===== src/rtl/id_ex_stage.sv =====
// ID/EX pipeline register with load-use hazard detection, bubble insertion and flush.
// Ports: clk/reset(async, high), hold, flush, id_* in, ex_* out, stall, ctrl_enable,
// bubble_cnt (counts bubbles only when ID_EX_STALL_CNT_EN is defined, else tied to 0).
module id_ex_stage #(
  parameter int DATA_W     = 32,
  parameter int REG_ADDR_W = 5
) (
  input  logic                  clk,
  input  logic                  reset,
  input  logic                  hold,
  input  logic                  flush,
  input  logic [12:0]           id_ctrl,
  input  logic [DATA_W-1:0]     id_pc4,
  input  logic [DATA_W-1:0]     id_rd1,
  input  logic [DATA_W-1:0]     id_rd2,
  input  logic [DATA_W-1:0]     id_imm,
  input  logic [REG_ADDR_W-1:0] id_rs,
  input  logic [REG_ADDR_W-1:0] id_rt,
  input  logic [REG_ADDR_W-1:0] id_rd,
  input  logic [4:0]            id_shamt,
  input  logic [5:0]            id_funct,
  output logic [12:0]           ex_ctrl,
  output logic [DATA_W-1:0]     ex_pc4,
  output logic [DATA_W-1:0]     ex_rd1,
  output logic [DATA_W-1:0]     ex_rd2,
  output logic [DATA_W-1:0]     ex_imm,
  output logic [REG_ADDR_W-1:0] ex_rs,
  output logic [REG_ADDR_W-1:0] ex_rt,
  output logic [REG_ADDR_W-1:0] ex_rd,
  output logic [4:0]            ex_shamt,
  output logic [5:0]            ex_funct,
  output logic                  stall,
  output logic                  ctrl_enable,
  output logic [31:0]           bubble_cnt
);

  localparam int MEMREAD_BIT = 10;

  logic [12:0]           ctrl_q, ctrl_d;
  logic [DATA_W-1:0]     pc4_q, pc4_d;
  logic [DATA_W-1:0]     rd1_q, rd1_d;
  logic [DATA_W-1:0]     rd2_q, rd2_d;
  logic [DATA_W-1:0]     imm_q, imm_d;
  logic [REG_ADDR_W-1:0] rs_q, rs_d;
  logic [REG_ADDR_W-1:0] rt_q, rt_d;
  logic [REG_ADDR_W-1:0] rd_q, rd_d;
  logic [4:0]            shamt_q, shamt_d;
  logic [5:0]            funct_q, funct_d;

  logic haz;
  logic bubble;

  // A load in EX whose destination feeds the ID instruction; $zero never counts.
  assign haz = ctrl_q[MEMREAD_BIT] & (rt_q != '0) &
               ((rt_q == id_rs) | (rt_q == id_rt));

  // A squashed ID instruction must not freeze the fetch redirect.
  assign stall       = haz & ~flush & ~hold;
  assign ctrl_enable = ~stall;
  assign bubble      = ~hold & (haz | flush);

  always_comb begin
    ctrl_d  = ctrl_q;
    pc4_d   = pc4_q;
    rd1_d   = rd1_q;
    rd2_d   = rd2_q;
    imm_d   = imm_q;
    rs_d    = rs_q;
    rt_d    = rt_q;
    rd_d    = rd_q;
    shamt_d = shamt_q;
    funct_d = funct_q;
    if (!hold) begin
      // Reserved bit 0 is always registered as zero.
      ctrl_d  = bubble ? '0 : {id_ctrl[12:1], id_ctrl[0] & 1'b0};
      pc4_d   = id_pc4;
      rd1_d   = id_rd1;
      rd2_d   = id_rd2;
      imm_d   = id_imm;
      rs_d    = id_rs;
      rt_d    = id_rt;
      rd_d    = id_rd;
      shamt_d = id_shamt;
      funct_d = id_funct;
    end
  end

  always_ff @(posedge clk or posedge reset) begin
    if (reset) begin
      ctrl_q  <= '0;
      pc4_q   <= '0;
      rd1_q   <= '0;
      rd2_q   <= '0;
      imm_q   <= '0;
      rs_q    <= '0;
      rt_q    <= '0;
      rd_q    <= '0;
      shamt_q <= '0;
      funct_q <= '0;
    end else begin
      ctrl_q  <= ctrl_d;
      pc4_q   <= pc4_d;
      rd1_q   <= rd1_d;
      rd2_q   <= rd2_d;
      imm_q   <= imm_d;
      rs_q    <= rs_d;
      rt_q    <= rt_d;
      rd_q    <= rd_d;
      shamt_q <= shamt_d;
      funct_q <= funct_d;
    end
  end

`ifdef ID_EX_STALL_CNT_EN
  logic [31:0] cnt_q, cnt_d;

  // Wraps naturally at 2^32.
  always_comb begin
    cnt_d = cnt_q;
    if (bubble) cnt_d = cnt_q + 32'd1;
  end

  always_ff @(posedge clk or posedge reset) begin
    if (reset) cnt_q <= '0;
    else       cnt_q <= cnt_d;
  end

  assign bubble_cnt = cnt_q;
`else
  assign bubble_cnt = '0;
`endif

  assign ex_ctrl  = ctrl_q;
  assign ex_pc4   = pc4_q;
  assign ex_rd1   = rd1_q;
  assign ex_rd2   = rd2_q;
  assign ex_imm   = imm_q;
  assign ex_rs    = rs_q;
  assign ex_rt    = rt_q;
  assign ex_rd    = rd_q;
  assign ex_shamt = shamt_q;
  assign ex_funct = funct_q;

endmodule


===== config.mk =====
export PLATFORM = asap7
export DESIGN_NAME = id_ex_stage
export DESIGN_NICKNAME = d
export VERILOG_FILES = /design/src/rtl/id_ex_stage.sv
export SDC_FILE = /design/constraint.sdc
export NUM_CORES = 1
export LEC_CHECK = 0
export BUFFER_PORTS_ARGS = -buffer_cell BUFx2_ASAP7_75t_R
export CAP_MARGIN = 10
export CORE_AREA = 1 1 17.1 17.3
export CORNER = TC
export CTS_CLUSTER_DIAMETER = 50
export DETAILED_ROUTE_END_ITERATION = 7
export DIE_AREA = 0 0 18.1 18.3
export PLACE_DENSITY = 0.72
export SYNTH_ARGS = -nofsm -noshare
export SYNTH_HDL_FRONTEND = slang
export SYNTH_SLANG_ARGS = --single-unit
export TNS_END_PERCENT = 50

===== constraint.sdc =====
# times in ps, capacitances in fF
create_clock -name clk -period 1680 [get_ports clk]
set_clock_uncertainty 15 [all_clocks]
set_input_delay 504 -clock clk [delete_from_list [all_inputs] [get_ports clk]]
set_output_delay 504 -clock clk [all_outputs]
set_load 0.5 [all_outputs]

==> key figures, run 1 <==
Pwr
  • P_leak: 95.7 nW
  • Power Dens Cells: 1840 nW/µm²
  • Worst vdd ir: 0.000858 V

CTS
  • H-tree levels: 4
  • Worst-Skew Late Latency: roughly 83 ps
  • Resized Gates After CTS: 0
  • CTS tree: built
  • Clock sink count: 166
  • Reg clk slew, reported paths: around 18 ps
  • Total CTS buffers: 17
  • Number of hold buffers added after cts: 0
  • Clock Tree Buf Depth: 2
  • CTS root buf: BUFx4
  • Post CTS Setup Buffer Count: 0

Drt
  • DRT antenna net count: 0
  • DRC: 0
  • Vias: around 7800
  • 1st-iter DRT viols: 210
  • 1st-pass router iterations: 3
  • DR vias/cell: 5.71
  • Final WL: between 2 and 2.5 mm
  • Avg WL per Cell: 1.78 µm

Timing
  • Setup TNS: 0 ps
  • Period utilization: 73.0%
  • Max Fclk: just over 800 MHz
  • Final hold vios: 0
  • Slew margin rel.: 18.5%
  • Hold_ws: 53.2 ps
  • Final setup violation count: 0
  • RSZ-0062 raised after global routing: no
  • Slew @ Worst Pin: 261 ps
  • Slew Limit Fails: 0
  • Min Tclk post-route: 1227 ps

Die
  • Core Area: 260 µm²
  • DIE AREA: 331 µm²
  • IO Pins: 372
  • Initial Util: 41.9%
  • Num rows: 60
  • DIE WIDTH: 18.1 µm
  • Die Ht: 18.3 µm

Setup path
  • Setup CP Type: input pin to output port
  • Worst EP arrival: 708 ps
  • CP peak stage delay: 54 ps
  • Setup crit end kind: output port
  • Data required time of the critical path: between 1000 and 1500 ps
  • Cell chain of the critical path: BUFx2 > XNOR2x2 > OR5x1 > AO221x2 > OR2x2 > BUFx2
  • Startpoint types: input pin
  • Crit path max-delay cell type: AO221x2
  • Cell mode on critical path: BUFx2
  • Critical-path maximum fanout: 14

Final layout
  • Fillers: 1482
  • ANT cells: 0
  • Final core occ: 56.6%
  • Share of cells above drive strength 1: 44.1%
  • Final nets: 1401
  • P&R area growth vs syn: 35.1%
  • Most common cell after layout, fill and taps aside: BUFx2
  • Finished Layout Cells: 1363
  • Most frequent cells in the layout: BUFx2, INVx1, DFFASRHQNx1, TIEHIx1

Global routing
  • First-pass GRT wire length: 3.80 mm
  • Vias in the first global route: 7583
  • Overflow left after global routing: 0
  • GRT Total Usage: 8.80%
  • Largest net degree at the start of global routing: 130

Synth
  • Post-Synthesis Cell Area: 109 µm²
  • Gate Count Post-Synth: 744
  • Library cells used by synthesis: 18
  • Seq/Total Area, Yosys: between 50 and 60%
  • YS warnings: 1
  • Yosys reg bits: 166
  • Synth Area per Inst: 0.146 µm²

Place
  • Placer Congestion: 0.560
  • HPWL Detailed: 1.88 mm
  • Inst Count DP: 1330
  • Port buffer count: ~340

Hold path
  • Hold WC Path Type: flip-flop to flip-flop

Status
  • Status: complete, no violations

Flow run
  • Max-cap violations: 0
## where the power goes
| part | internal [mW] | switching, mW | total, mW |
|---|---|---|---|
| sequential | 0.109 | 0.00778 | 0.117 |
| clock | 0.0514 | 0.0500 | 0.101 |
| combinational | 0.0287 | 0.0231 | 0.0519 |
## cell families (layout without fill, tap and decap cells)
group                     Yosys count  after routing  share of synthesized area, %
AOI/OAI and AO/OA                 167            167                          16.0
xor gates and xnor gates           10             10                          1.53
buffers and inverters             239            541                          11.7
DFF                               166            166                          57.8
other                               2            199                        0.0803
and+or+nand+nor                   160            160                          12.9
## worst paths after layout
check	startpoint	endpoint	slack, ps	depth (start not counted)
setup / recovery	id_rs[3]	ctrl_enable	453	6
hold / removal	ex_shamt[1]	ex_shamt[1]	53	2
setup reg to reg	ex_rt[0]	ex_ctrl[6]	1385	4
hold reg to reg	ex_shamt[1]	ex_shamt[1]	53	2
max in group asynchronous	reset	ex_rd1[4]	1002	3
min in group asynchronous	reset	ex_rd1[23]	426	2
## sequential cells by signal (all words and copies together) (netlist names)
name,count
ex_ctrl,12
ex_rt,5
ex_rd,5
ex_pc4,32
ex_rd1,32
ex_shamt,5
ex_rd2,32
ex_imm,32
ex_funct,6
ex_rs,5
## cell usage after synthesis
cell           n  share of area, %
XNOR2x2        6              0.88
XNOR2x1        4              0.64
AND4x1         1             0.094
TIELOx1        1             0.040
AO32x2        12               1.4
OR5x1          2              0.21
BUFx8          1              0.16
NOR2x1         2              0.16
BUFx2         68               4.6
OA21x2       154                14
NAND2x1      154                12
TIEHIx1        1             0.040
INVx1        168               6.7
DFFASRHQNx1  166                58
OR2x2          1             0.080
BUFx6f         1              0.13
AO221x2        1              0.15
BUFx4f         1              0.11
## through the flow
stage	power [mW]	setup WS, ps	instance area (µm²)
floorplan	0.151	497	118
detailed placement	0.171	452	141
global route	0.279	450	147
global placement	0.171	450	141
finish	0.270	453	147
CTS	0.272	453	147
## critical path, delay by kind of cell
kind | cells | cell delay [ps]
AO/OA/AOI/OAI | 1 | 54
buffers and inverters | 2 | 35
AND/OR/NAND/NOR | 2 | 77
XOR/XNOR | 1 | 35
## routing by layer
| metal | GRT usage (%) | vias to the layer above | routed length (µm) |
|---|---|---|---|
| M1 | - | 2969 | - |
| M2 | 17.5 | 4042 | 781 |
| M3 | 15.8 | 542 | 1050 |
| M4 | 5.49 | 232 | 350 |
| M5 | 5.35 | 0 | 248 |
| M6 | 0 | 0 | 0 |
| M7 | 0 | - | 0 |
## final cells by class
| cell class | instances | area (µm²) | area share, % |
|---|---|---|---|
| Clock buffer | 20 | 3.82 | 2.60 |
| Inverter | 168 | 7.39 | 5.02 |
| Clock inverter | 12 | 2.16 | 1.47 |
| Tie cell | 199 | 8.70 | 5.91 |
| Timing Repair Buffer | 341 | 25.5 | 17.3 |
| Multi-Input combinational cell | 337 | 33.2 | 22.5 |
| Sequential cell | 166 | 62.9 | 42.8 |
| Tap cell | 120 | 3.50 | 2.38 |
No activity file was read; power rests on OpenSTA's default activity.
==> run 2: changes to the inputs <==
==> constraint.sdc (replaced) <==
# times in ps, capacitances in fF
create_clock -name clk -period 1255 [get_ports clk]
set_clock_uncertainty 15 [all_clocks]
set_input_delay 376.5 -clock clk [delete_from_list [all_inputs] [get_ports clk]]
set_output_delay 376.5 -clock clk [all_outputs]
set_load 0.5 [all_outputs]
==> key figures, run 2 (synthesis results as in run 1) <==
Status
  • Status: complete, no violations

Global routing
  • Overflow left after global routing: 0
  • First-pass GRT wire length: ~3.8 mm
  • GRT Total Usage: 8.88%
  • Vias in the first global route: 7513
  • Largest net degree at the start of global routing: approximately 140

Timing
  • Slew margin rel.: 11.1%
  • Slew @ Worst Pin: 284 ps
  • Min Tclk post-route: 970 ps
  • Slew Limit Fails: 0
  • Final hold vios: 0
  • RSZ-0062 raised after global routing: no
  • Period utilization: between 70 and 80%
  • Final setup violation count: 0
  • Setup TNS: 0 ps
  • Max Fclk: 1030 MHz

Place
  • Inst Count DP: 1330
  • Placer Congestion: 0.561
  • Port buffer count: 337
  • HPWL Detailed: 1.87 mm

CTS
  • Worst-Skew Late Latency: 84 ps
  • Clock Tree Buf Depth: 2
  • Number of hold buffers added after cts: 0
  • Post CTS Setup Buffer Count: 0
  • H-tree levels: 4
  • Reg clk slew, reported paths: between 15 and 20 ps
  • Resized Gates After CTS: 0
  • Clock sink count: 166
  • CTS tree: built
  • CTS root buf: BUFx4
  • Total CTS buffers: 17

Drt
  • M3 wire len: 1.03 mm
  • Vias: 7837
  • 1st-pass router iterations: 4
  • 1st-iter DRT viols: a little under 200
  • DRT antenna net count: 0
  • Avg WL per Cell: 1.79 µm
  • Routed length on M4: around 360 µm
  • Final WL: 2.43 mm
  • DR vias/cell: 5.75
  • DRC: 0
  • DRT M2 WL: 787 µm

Final layout
  • Most frequent cells in the layout: BUFx2, INVx1, DFFASRHQNx1, TIEHIx1
  • ANT cells: 0
  • Finished Layout Cells: approximately 1400
  • Area occupied by multi-input gates: 33.2 µm²
  • Share of cells above drive strength 1: 44.0%
  • Fillers: about 1500
  • P&R area growth vs syn: 34.3%
  • Most common cell after layout, fill and taps aside: BUFx2
  • Final nets: 1400
  • Storage element area: 62.9 µm²
  • Final core occ: 56.3%

Pwr
  • P_leak: 95.1 nW
  • Worst vdd ir: 0.00101 V
  • Power Dens Cells: 2470 nW/µm²

Die
  • IO Pins: 372
  • DIE WIDTH: 18.1 µm
  • Core Area: 260 µm²
  • Num rows: 60
  • Die Ht: 18.3 µm
  • DIE AREA: around 330 µm²
  • Initial Util: roughly two fifths

Setup path
  • Setup CP Type: input pin to output port
  • Startpoint types: input pin
  • Setup crit end kind: output port
  • Worst EP arrival: 579 ps
  • Data required time of the critical path: 864 ps
  • Critical-path maximum fanout: 137

Hold path
  • Hold WC Path Type: flip-flop to flip-flop

Flow run
  • Max-cap violations: 0
-- run 2: cell types whose count changed in the layout (fill, tap and decap cells not counted) --
cell	before	now
CKINVDCx6p67	1	2
BUFx24	1	0
CKINVDCx5p33	3	0
INVx4	2	3
INVx8	1	2
-- run 2: cell type report --
cell class              count  share of cell area (%)
clock buffers              20                    2.61
clock inverters            12                    1.22
inverters                 168                    5.05
multi-input cells         337                    22.7
flip-flops and latches    166                    43.0
well taps                 120                    2.39
tie cells                 199                    5.95
repair buffers            340                    17.1
-- run 2: through the flow --
stage | hold slack [ps] | cell area, µm² | setup WS, ps | power (mW)
2_1_floorplan | 51.6 | 118 | 327 | 0.203
3_3_place_gp | 53.3 | 141 | 268 | 0.228
3_5_place_dp | 53.9 | 141 | 265 | 0.229
4_1_cts | 53.3 | 146 | 262 | 0.364
5_1_grt | 54.8 | 146 | 268 | 0.374
6_report | 53.1 | 146 | 285 | 0.362
-- run 2: layer usage --
| layer | vias to the layer above | part of all wire [%] | GRT usage (%) |
|---|---|---|---|
| M7 | - | 0 | 0 |
| M6 | 0 | 0 | 0 |
| M5 | 0 | 10 | 5.55 |
| M4 | 244 | 15 | 5.71 |
| M3 | 591 | 42 | 15.2 |
| M2 | 4033 | 32 | 18.3 |
| M1 | 2969 | - | - |
-- run 2: power breakdown --
part	internal, mW	total [mW]	switching, mW
Clock	0.0689	0.136	0.0673
Sequential	0.146	0.157	0.0103
Combinational	0.0383	0.0692	0.0309
Total	0.253	0.362	0.109
-- run 2: worst max-delay path, stage by stage --
cell    delay (ps)
BUFx8           46
NOR2x1          76
INVx1           31
OR2x2           27
BUFx2           17
-- run 2: path summary, 6_finish.rpt --
kind	startpoint	to	slack, ps	depth (start not counted)
worst max-delay path	hold	ctrl_enable	285	5
worst min-delay path	ex_rd1[31]	ex_rd1[31]	53	2
worst max register to register	ex_rt[0]	ex_ctrl[1]	961	4
worst min register to register	ex_rd1[31]	ex_rd1[31]	53	2
max in group asynchronous	reset	ex_rd1[12]	750	3
min in group asynchronous	reset	ex_rd1[16]	301	2
